<file path="src/rtl/router_pkg.sv">
// Shared ring-router definitions: packet width, header field positions, packet type.
// ROUTER_OUT_HOPSHIFT_EN selects the hop-field shift helper in router_output_ctrl.
package router_pkg;

  localparam int unsigned PKT_W   = 64;
  localparam int unsigned VC_BIT  = 63;
  localparam int unsigned DIR_BIT = 62;
  localparam int unsigned HOP_MSB = 55;
  localparam int unsigned HOP_LSB = 48;

  typedef logic [PKT_W-1:0] pkt_t;

  // Logical right shift of the hop field only; every other bit passes through.
  function automatic pkt_t hop_shift(pkt_t p);
    pkt_t r;
    r = p;
    r[HOP_MSB:HOP_LSB] = {1'b0, p[HOP_MSB:HOP_LSB+1]};
    return r;
  endfunction

endpackage

</file>
<file path="src/rtl/router_rr_arb.sv">
// Combinational round-robin arbiter: grants the first request at or after ptr, wrapping.
module router_rr_arb #(
  parameter int unsigned NUM_REQ = 3,
  localparam int unsigned PTR_W  = (NUM_REQ > 1) ? $clog2(NUM_REQ) : 1
) (
  input  logic [NUM_REQ-1:0] req,
  input  logic [PTR_W-1:0]   ptr,
  input  logic               en,
  output logic [NUM_REQ-1:0] gnt,
  output logic [PTR_W-1:0]   gnt_idx
);

  logic             found;
  logic [PTR_W-1:0] idx;

  always_comb begin
    gnt     = '0;
    gnt_idx = '0;
    found   = 1'b0;
    idx     = '0;
    for (int unsigned off = 0; off < NUM_REQ; off++) begin
      idx = PTR_W'((32'(ptr) + off) % NUM_REQ);
      if (en && !found && req[idx]) begin
        gnt[idx] = 1'b1;
        gnt_idx  = idx;
        found    = 1'b1;
      end
    end
  end

endmodule

</file>
<file path="src/rtl/router_output_ctrl.sv">
// Ring-router output port: arbitrates requesters into even/odd VC buffers, drains over so/ro.
// Optional ROUTER_OUT_HOPSHIFT_EN halves the hop field as each packet is written.
module router_output_ctrl
  import router_pkg::*;
#(
  parameter int unsigned NUM_REQ = 3,
  parameter int unsigned PKT_W   = router_pkg::PKT_W,
  localparam int unsigned PTR_W  = (NUM_REQ > 1) ? $clog2(NUM_REQ) : 1
) (
  input  logic                     clk,
  input  logic                     reset,
  input  logic                     polarity,
  input  logic [NUM_REQ-1:0]       req,
  input  logic [NUM_REQ*PKT_W-1:0] din,
  output logic [NUM_REQ-1:0]       gnt,
  output logic                     so,
  input  logic                     ro,
  output logic [PKT_W-1:0]         dout
);

  logic [PKT_W-1:0] even_buf, odd_buf;
  logic             even_full, odd_full;
  logic [PTR_W-1:0] ptr_even, ptr_odd;

  logic             wr_full;
  logic             send_full;
  logic [PTR_W-1:0] arb_ptr;
  logic [PTR_W-1:0] gnt_idx;
  logic [PTR_W-1:0] ptr_next;
  logic             grant_any;
  logic [PKT_W-1:0] sel_din;
  logic [PKT_W-1:0] wr_pkt;

  // polarity=0: internal side fills even, link drains odd; polarity=1 swaps roles.
  assign wr_full   = polarity ? odd_full : even_full;
  assign send_full = polarity ? even_full : odd_full;
  assign arb_ptr   = polarity ? ptr_odd : ptr_even;

  router_rr_arb #(
    .NUM_REQ (NUM_REQ)
  ) u_arb (
    .req     (req),
    .ptr     (arb_ptr),
    .en      (!wr_full),
    .gnt     (gnt),
    .gnt_idx (gnt_idx)
  );

  assign grant_any = |gnt;
  assign ptr_next  = (gnt_idx == PTR_W'(NUM_REQ - 1)) ? '0 : gnt_idx + PTR_W'(1);

  always_comb begin
    sel_din = '0;
    for (int i = 0; i < NUM_REQ; i++) begin
      if (gnt[i]) sel_din = din[i*PKT_W +: PKT_W];
    end
  end

`ifdef ROUTER_OUT_HOPSHIFT_EN
  assign wr_pkt = PKT_W'(hop_shift(pkt_t'(sel_din)));
`else
  assign wr_pkt = sel_din;
`endif

  assign so   = send_full & ro;
  assign dout = polarity ? even_buf : odd_buf;

  // Write and send always hit opposite buffers, so both updates may share a cycle.
  always_ff @(posedge clk) begin
    if (reset) begin
      even_buf  <= '0;
      odd_buf   <= '0;
      even_full <= 1'b0;
      odd_full  <= 1'b0;
      ptr_even  <= '0;
      ptr_odd   <= '0;
    end else begin
      if (grant_any) begin
        if (polarity) begin
          odd_buf  <= wr_pkt;
          odd_full <= 1'b1;
          ptr_odd  <= ptr_next;
        end else begin
          even_buf  <= wr_pkt;
          even_full <= 1'b1;
          ptr_even  <= ptr_next;
        end
      end
      if (so) begin
        if (polarity) even_full <= 1'b0;
        else          odd_full  <= 1'b0;
      end
    end
  end

endmodule

</file>
<file path="config.mk">
export PLATFORM = ihp-sg13g2
export DESIGN_NAME = router_output_ctrl
export DESIGN_NICKNAME = d
export VERILOG_FILES = /design/src/rtl/router_pkg.sv /design/src/rtl/router_rr_arb.sv /design/src/rtl/router_output_ctrl.sv
export SDC_FILE = /design/constraint.sdc
export NUM_CORES = 1
export LEC_CHECK = 0
export BUFFER_PORTS_ARGS = -buffer_cell sg13g2_buf_2
export CORE_ASPECT_RATIO = 1.2
export CORE_MARGIN = 24
export CORE_UTILIZATION = 45
export DETAILED_ROUTE_END_ITERATION = 10
export PLACE_DENSITY = 0.81
export SLEW_MARGIN = 30
export SYNTH_ARGS = -nofsm -noshare
export SYNTH_HDL_FRONTEND = slang
export SYNTH_HIERARCHICAL = 1
export SYNTH_SLANG_ARGS = --single-unit
</file>
<file path="constraint.sdc">
create_clock -name clk -period 2.55 [get_ports clk]
set_input_delay 0 -clock clk [delete_from_list [all_inputs] [get_ports clk]]
set_output_delay 0 -clock clk [all_outputs]
set_load 0.005 [all_outputs]
</file>
==> flow_summary.toml, run 1 <==
[worst_setup_path]
critical-path-top-delay-family = "buffers and inverters"
cp.required_ns = 2.78
startpoint = "ptr_odd[0]$_SDFFE_PP0P_"
rr_endpoint = "odd_buf[41]$_SDFFE_PP0P_"
r2r_start = "ptr_odd[0]$_SDFFE_PP0P_"
crit_chain = "mux2_1 -> nor2b_2 -> nand2b_1 -> a221oi_1 -> buf_1 -> buf_1 -> buf_1 -> nand3b_1 -> a21o_1 -> dlygate4sd3_1 -> o21ai_1"
r2r_slack_ns = 0.14
crit_top_cell = "buf_1"
worst-path-stages = 11
startpoint_type = "flip-flop"
crit_end = "odd_buf[41]$_SDFFE_PP0P_"
crit_path_max_fanout = 8
cp_num_buf_inv = 4
worstSetupEndpointType = "flip-flop"
slowest_stage = "dlygate4sd3_1"
arrival_ns = 2.64
path_class = "reg2reg"
max_stage_delay_ns = 0.40
reg2reg_depth = 11

[synth]
synth_common_cells = "o21ai_1, dfrbpq_1, mux2_1"
ys_ff_latch = 134
synth_area_leader_cell = "dfrbpq_1"
synth_flop_cell = "dfrbpq_1"
synth.most_common_cell = "o21ai_1"
synth_top_area_share = 0.447
ys_seq_area_frac = 0.447
netlist_top_cells_area = "dfrbpq_1, o21ai_1, mux2_1, a21o_1, nand3b_1"
synth_area_per_cell_um2 = 17.3
ys_warn_count = 4
synth_area_um2 = 14700
synthDistinctLibCells = 24
synthesis.instances = 849

[timing]
finalSetupViolations = 0
worstMarginPinSlew_ns = 0.475
setup_slack_ns = 0.139
period_share = 0.945
tns_ns = 0
rsz0062_at_grt = "no"
relSlewSlack = 0.810
drv_fanout = 1
hold_viol = 0
fmax_mhz = 415
finalMaxSlewViolations = 0
clock-skew-final_ns = 0.0141
fin_crit_ns = 2.41

[routing]
drt-metal2-wl_um = 22100
wire_per_inst_um = 27.7
drc = 0
drt-total-wl_um = 40900
ant_nets = 0
dr.pass1.iters = 4
vias_per_cell = 5.74
wl_metal4_um = 1780
metal3_length_um = 17000
num_vias = 8485
first_iter_violations = 517

[global_route]
antenna_found_initial = 0
grt_pass1_vias = 8564
grt_pass1_wl_um = 61700
grt_max_degree = 17
grtUsageTotal = 0.102
gr-total-overflow = 0

[floorplanning]
die_h_um = 246
rows = 51
io-pin-count = 267
core_um2 = 31700
die_x_um = 213
taps = 0
die-area_um2 = 52400
initial_utilization = 0.463

[final_layout]
final.fill_count = 1413
antennaDiodeCount = 0
postLayoutCoreUtil = 0.675
finalNetCount = 1673
drive_gt1_frac = 0.223
area_growth_pct = 45.7

[cts]
cts_tree = "done"
clk_path_buf_depth = 3
clkSinkCount = 134
worstSkewPairLatency_ns = 0.37
root_buffer = "buf_8"
clk_pin_slew_ns = 0.03
h-tree-depth = 5
numCtsBuffers = 49

[power]
pwr-share-clk = 0.371
power_density_nw_per_um2 = 333
p_comb_frac = 0.181
seq_power_share = 0.448
p_switching_w = 0.00142
p_sw_frac = 0.199
ir_worst_vdd_v = 0.00593
p_int_w = 0.00571
p_leak_nw = 843

[outcome]
violations = "fanout limit"
status = "finished, violations left"

[job]
cap_violations = 0

[placement]
place.gp.congestion = 0.591
io_buffers = 266
place_ws_ns = 0.537
hpwlAfterDp_um = 30600

[worst_hold_path]
worstHoldPathType = "in2reg"
-- logic make-up after synthesis --
logic type | count (synthesis) | share of synthesized area
DFF | 134 | 0.447
muxes | 71 | 0.0877
and+or+nand+nor | 153 | 0.111
buffers and inverters | 97 | 0.0941
AOI/OAI and AO/OA | 393 | 0.260
other | 1 | 0.000494
-- flip-flops by register name, summed over array words and instances, names as in the netlist --
| signal | count |
|---|---|
| even_buf | 64 |
| odd_buf | 64 |
| ptr_even | 2 |
| ptr_odd | 2 |
| even_full | 1 |
| odd_full | 1 |
-- power groups by stage --
stage | Clock [W] | Combinational (W) | Sequential (W)
finish | 0.00264 | 0.00129 | 0.00319
global route | 0.00277 | 0.00140 | 0.00320
CTS | 0.00266 | 0.00127 | 0.00319
detailed placement | 0 | 0.000992 | 0.00321
global placement | 0 | 0.000972 | 0.00320
floorplan | 0 | 0.000724 | 0.00319
-- worst reg2reg max path: stages, from the launching register on --
cell           delay (ns)
dfrbpq_1             0.18
mux2_1               0.13
nor2b_2              0.10
nand2b_1             0.10
a221oi_1             0.32
buf_1                0.30
buf_1                0.21
buf_1                0.20
nand3b_1             0.12
a21o_1               0.13
dlygate4sd3_1        0.40
o21ai_1              0.10
-- layer usage --
| layer | global-route usage | vias up | share of wire |
|---|---|---|---|
| Metal2 | 0.263 | 3899 | 0.54 |
| Metal3 | 0.151 | 303 | 0.42 |
| Metal5 | 0 | - | 0 |
| Metal4 | 0.00413 | 0 | 0.044 |
| Metal1 | - | 4283 | - |
-- cell type report --
class	count	area, um2	area share
Clock buffer	49	1500	0.0702
Sequential cell	134	6560	0.306
Tie cell	134	973	0.0454
Clock inverter	6	32.7	0.00152
Timing Repair Buffer	533	5580	0.260
Multi-Input combinational cell	617	6740	0.315
Inverter	5	27.2	0.00127
-- worst min path at each step --
stage                  start                   to  slack, ns  depth (start not counted)
finish              polarity  odd_full$_SDFF_PP0_       0.09                          4
global route        polarity  odd_full$_SDFF_PP0_       0.10                          4
CTS                 polarity  odd_full$_SDFF_PP0_       0.09                          4
detailed placement        ro                   so       0.22                          3
global placement          ro                   so       0.21                          3
floorplan                 ro                   so       0.06                          1
-- repair_timing --
item,CTS,global route
endpoints found under the hold margin,134,0
setup buffers,0,0
hold buffers,131,0
resized for setup,0,0
-- layout by cell type, fill, tap and decap left out, drive strengths merged --
cell type,synthesis,routed
o21ai,258,258
dfrbpq,134,134
nor2,3,3
a221oi,3,3
dlygate4sd3,0,131
buf,92,451
nand3b,65,65
nand2,4,4
nor2b,70,70
nor4,1,1
tiehi,1,134
nor3,3,3
inv,5,11
and2,1,1
mux2,71,71
a21o,65,65
nand2b,4,4
or3,2,2
a21oi,67,67
-- metrics by stage --
step,area (um2),hold slack [ns],power (W),instances
after global routing,21400,0.105,0.00737,1478
after detailed placement,17700,0.215,0.00420,1292
final,21400,0.0926,0.00712,1478
after floorplan,15700,0.0583,0.00391,982
after CTS,21400,0.0867,0.00711,1478
after global placement,17700,0.209,0.00417,1291
Note: power is estimated with default switching activity, not from simulation.
==> run 2, diff against run 1 <==
- CELL_PAD_IN_SITES_DETAIL_PLACEMENT: not set -> 1
- CELL_PAD_IN_SITES_GLOBAL_PLACEMENT: not set -> 1
- CORE_ASPECT_RATIO: 1.2 -> 0.75
- PLACE_DENSITY: 0.81 -> 0.95
==> flow_summary.toml, run 2 (synthesized netlist as in run 1, its figures left out) <==
[final_layout]
biggestRegsByFlops = "even_buf (64), odd_buf (64)"
finalNetCount = 1679
drive_gt1_frac = 0.226
stdcell_count = 1484
final_common_cell = "buf_2"
area_growth_pct = 46.2
final.fill_count = 2015
mostFrequentLayoutCells = "buf_2, o21ai_1, dfrbpq_1, tiehi, dlygate4sd3_1"
antennaDiodeCount = 0

[worst_setup_path]
reg2reg_depth = 11
max_stage_delay_ns = 0.42
crit_chain = "mux2_1 -> nor2b_2 -> nand2b_1 -> a221oi_1 -> buf_1 -> buf_2 -> buf_1 -> nand3b_1 -> a21o_1 -> dlygate4sd3_1 -> o21ai_1"
startpoint = "ptr_even[0]$_SDFFE_PP0P_"
startpoint_type = "flip-flop"
r2r_start = "ptr_even[0]$_SDFFE_PP0P_"
rr_endpoint = "even_buf[29]$_SDFFE_PP0P_"
path_class = "reg2reg"
arrival_ns = 2.70
worstSetupEndpointType = "flip-flop"
r2r_slack_ns = 0.07
slowest_stage = "dlygate4sd3_1"
crit_path_max_fanout = 8
crit_top_cell = "buf_1"
cp.required_ns = 2.78
crit_end = "even_buf[29]$_SDFFE_PP0P_"

[timing]
fin_crit_ns = 2.48
relSlewSlack = 0.803
clock-skew-final_ns = 0.00658
drv_fanout = 1
fmax_mhz = 404
setup_slack_ns = 0.0746
finalSetupViolations = 0
holdWs_ns = 0.0339
finalMaxSlewViolations = 0
worstMarginPinSlew_ns = 0.493
hold_viol = 0
period_share = 0.971

[global_route]
grt_pass1_vias = 9801
grt_pass1_wl_um = 81100
antenna_found_initial = 0
gr-total-overflow = 0
grt_max_degree = 17
grtUsageTotal = 0.137

[placement]
io_buffers = 266
place_ws_ns = 0.492
place.gp.congestion = 0.608
hpwlAfterDp_um = 34600
dp_cells = 1293

[routing]
num_vias = 9500
dr.pass1.iters = 5
drc = 0
drt-total-wl_um = 55800
wire_per_inst_um = 37.6
ant_nets = 0
vias_per_cell = 6.40
first_iter_violations = 825

[cts]
clk_path_buf_depth = 3
worstSkewPairLatency_ns = 0.37
clk_pin_slew_ns = 0.03
cts_tree = "done"
root_buffer = "buf_8"
h-tree-depth = 5
numCtsBuffers = 49
clkSinkCount = 134

[power]
pwr-share-clk = 0.371
p_switching_w = 0.00162
p_sw_frac = 0.221
seq_power_share = 0.437
power_density_nw_per_um2 = 341
p_leak_nw = 634
p_comb_frac = 0.192
ir_worst_vdd_v = 0.00588
p_int_w = 0.00572

[floorplanning]
die-area_um2 = 52500
die_h_um = 205
core_um2 = 31500
taps = 0
initial_utilization = 0.467
rows = 40
io-pin-count = 267
die_x_um = 257

[outcome]
status = "finished, violations left"
violations = "fanout limit"

[worst_hold_path]
hp-start = "din[19]"
worstHoldPathType = "in2reg"

[job]
cap_violations = 0
run 2: cell count changes in the layout (fill, tap and decap cells not counted), sizes merged:
cell | before | now
buf | 451 | 457
run 2: power by group through the flow:
| stage | clock network [W] | logic, W | registers (W) |
|---|---|---|---|
| finish | 0.00272 | 0.00141 | 0.00320 |
| global route | 0.00283 | 0.00150 | 0.00321 |
| CTS | 0.00269 | 0.00132 | 0.00319 |
| detailed placement | 0 | 0.00102 | 0.00321 |
| global placement | 0 | 0.000988 | 0.00320 |
| floorplan | 0 | 0.000724 | 0.00319 |
run 2: layout make-up:
cell class / count / area, um2 / area share
flip-flops and latches: 134 / 6560 / 0.306
repair buffers: 539 / 5630 / 0.262
clock inverters: 6 / 32.7 / 0.00152
inverters: 5 / 27.2 / 0.00127
clock buffers: 49 / 1500 / 0.0700
tie cells: 134 / 973 / 0.0453
multi-input cells: 617 / 6750 / 0.314
run 2: worst max-delay path, delay by kind of cell, from the launching register on:
family | cells | cell delay [ns]
and+or+nand+nor | 3 | 0.37
DFF | 1 | 0.19
muxes | 1 | 0.18
AOI/OAI and AO/OA | 3 | 0.50
buffers and inverters | 4 | 1.09
run 2: worst min-delay path by stage:
| stage | to | slack (ns) | depth (start not counted) |
|---|---|---|---|
| floorplan | so | 0.06 | 1 |
| global placement | so | 0.21 | 3 |
| detailed placement | so | 0.21 | 3 |
| CTS | even_buf[19]$_SDFFE_PP0P_ | 0.01 | 4 |
| global route | even_buf[19]$_SDFFE_PP0P_ | 0.04 | 4 |
| finish | even_buf[19]$_SDFFE_PP0P_ | 0.03 | 4 |
run 2: metrics by stage:
| step | power [W] | util | setup TNS (ns) | instance area, um2 |
|---|---|---|---|---|
| after floorplan | 0.00391 | - | 0 | 15700 |
| after global placement | 0.00419 | 0.563 | 0 | 17700 |
| after detailed placement | 0.00424 | 0.563 | 0 | 17700 |
| after CTS | 0.00720 | 0.680 | 0 | 21400 |
| after global routing | 0.00755 | 0.682 | -0.0225 | 21500 |
| final | 0.00733 | 0.682 | 0 | 21500 |
run 2: routing by layer:
layer   global-route usage  wire length (um)  up-vias
Metal4             0.00934              3230       10
Metal5                   0                43        -
Metal3               0.196             22500      482
Metal2               0.362             30000     4716
Metal1                   -                 -     4292
run 2: timing repair:
action,4_1_cts,5_1_grt
setup endpoints to repair,0,61
setup buffers,0,5
hold buffers,131,0
hold endpoints to repair,132,0
gates resized for setup,0,9
==> run 3, diff against run 2 <==
- CORE_ASPECT_RATIO: 0.75 -> 1.1
==> flow_summary.toml, run 3 (synthesized netlist as in run 1, its figures left out) <==
[routing]
dr.pass1.iters = 7
drt-metal2-wl_um = 32700
drc = 0
vias_per_cell = 6.53
num_vias = 9647
first_iter_violations = 1001
highest_layer = "Metal5"
metal3_length_um = 19700
wire_per_inst_um = 38.3
wl_metal4_um = 4200
drt-total-wl_um = 56600
ant_nets = 0

[worst_setup_path]
cp_num_buf_inv = 5
critical-path-top-delay-family = "buffers and inverters"
crit_chain = "mux2_1 -> nor2b_2 -> nand2b_1 -> a221oi_1 -> buf_2 -> buf_1 -> nor3_1 -> or3_2 -> buf_1 -> buf_1 -> o21ai_1 -> dlygate4sd3_1"
path_class = "reg2reg"
worstSetupEndpointType = "flip-flop"
max_stage_delay_ns = 0.39
arrival_ns = 2.67
startpoint_type = "flip-flop"
slowest_stage = "dlygate4sd3_1"
cp.required_ns = 2.80
crit_top_cell = "buf_1"
crit_path_max_fanout = 8

[floorplanning]
die_x_um = 220
taps = 0
die_h_um = 238
rows = 49
die-area_um2 = 52300
core_um2 = 31800
io-pin-count = 267
initial_utilization = 0.462

[global_route]
gr-total-overflow = 0
grt_pass1_vias = 9472
grt_pass1_wl_um = 80800
grtUsageTotal = 0.141
antenna_found_initial = 0
grt_max_degree = 17

[cts]
h-tree-depth = 5
root_buffer = "buf_8"
clk_path_buf_depth = 3
clk_pin_slew_ns = 0.03
numCtsBuffers = 49
clkSinkCount = 134
cts_tree = "done"
worstSkewPairLatency_ns = 0.37

[placement]
dp_cells = 1282
hpwlAfterDp_um = 33800
place.gp.congestion = 0.578
io_buffers = 266

[final_layout]
area_growth_pct = 45.9
finalNetCount = 1673
stdcell_count = 1478
antennaDiodeCount = 0
mostFrequentLayoutCells = "buf_2, o21ai_1, dfrbpq_1, tiehi, dlygate4sd3_1"
biggestRegsByFlops = "even_buf (64), odd_buf (64)"
final_common_cell = "buf_2"
drive_gt1_frac = 0.227

[outcome]
status = "finished, violations left"
violations = "fanout limit"

[timing]
drv_fanout = 1
rsz0062_at_grt = "no"
worstMarginPinSlew_ns = 0.381
finalMaxSlewViolations = 0
tns_ns = 0
fin_crit_ns = 2.42
clock-skew-final_ns = 0.00975
fmax_mhz = 414
finalSetupViolations = 0
period_share = 0.948
hold_viol = 0
relSlewSlack = 0.848

[worst_hold_path]
worstHoldPathType = "in2reg"

[power]
power_density_nw_per_um2 = 343
ir_worst_vdd_v = 0.00525
p_leak_nw = 652

[job]
cap_violations = 0
## run 3: changes by cell type in the layout (fill, tap and decap cells not counted), sizes merged
cell	before	now
buf	457	448
dlygate4sd3	131	134
## run 3: per-layer routing
layer | track usage | up-vias
Metal2 | 0.409 | 4832
Metal3 | 0.169 | 528
Metal5 | 0 | -
Metal1 | - | 4285
Metal4 | 0.0147 | 2
## run 3: per-stage QoR
step	area [um2]	util	setup slack [ns]	power, W	hold WS, ns
after floorplan	15700	-	0.902	0.00391	0.0583
after global placement	17600	0.554	0.592	0.00418	0.173
after detailed placement	17600	0.554	0.446	0.00422	0.180
after CTS	21400	0.671	0.0419	0.00716	0.0125
after global routing	21400	0.674	0.0101	0.00756	0.0412
final	21400	0.674	0.133	0.00735	0.0402
## run 3: path summary, 6_finish.rpt
check	from	endpoint	slack (ns)	cells after the start
max	ptr_even[0]$_SDFFE_PP0P_	even_buf[26]$_SDFFE_PP0P_	0.13	12
min	din[55]	odd_buf[55]$_SDFFE_PP0P_	0.04	4
max reg2reg	ptr_even[0]$_SDFFE_PP0P_	even_buf[26]$_SDFFE_PP0P_	0.13	12
min reg2reg	odd_buf[60]$_SDFFE_PP0P_	odd_buf[60]$_SDFFE_PP0P_	0.29	2
## run 3: layout make-up
type	instances	area, um2
Timing Repair Buffer	533	5600
Tie cell	134	973
Multi-Input combinational cell	617	6750
Sequential cell	134	6560
Inverter	5	27.2
Clock buffer	49	1500
Fill cell	2062	10400
Clock inverter	6	32.7
## run 3: worst reg2reg max path: stages (launching register included)
cell and delay (ns):
dfrbpq_1 0.19, mux2_1 0.14, nor2b_2 0.17, nand2b_1 0.11, a221oi_1 0.08, buf_2 0.12
buf_1 0.09, nor3_1 0.25, or3_2 0.21, buf_1 0.20, buf_1 0.24, o21ai_1 0.11
dlygate4sd3_1 0.39
## run 3: what timing repair did
action	in CTS	in global routing
hold endpoints to repair	130	1
resized for setup	0	7
hold buffers	133	1
endpoints found under the setup margin	0	97
setup buffers	0	7
## run 3: report_power, final
group / switching, W / total (W) / internal [W]
logic: 0.000681 / 0.00140 / 0.000722
registers: 0.0000853 / 0.00321 / 0.00312
clock network: 0.000873 / 0.00274 / 0.00187
total: 0.00164 / 0.00735 / 0.00571
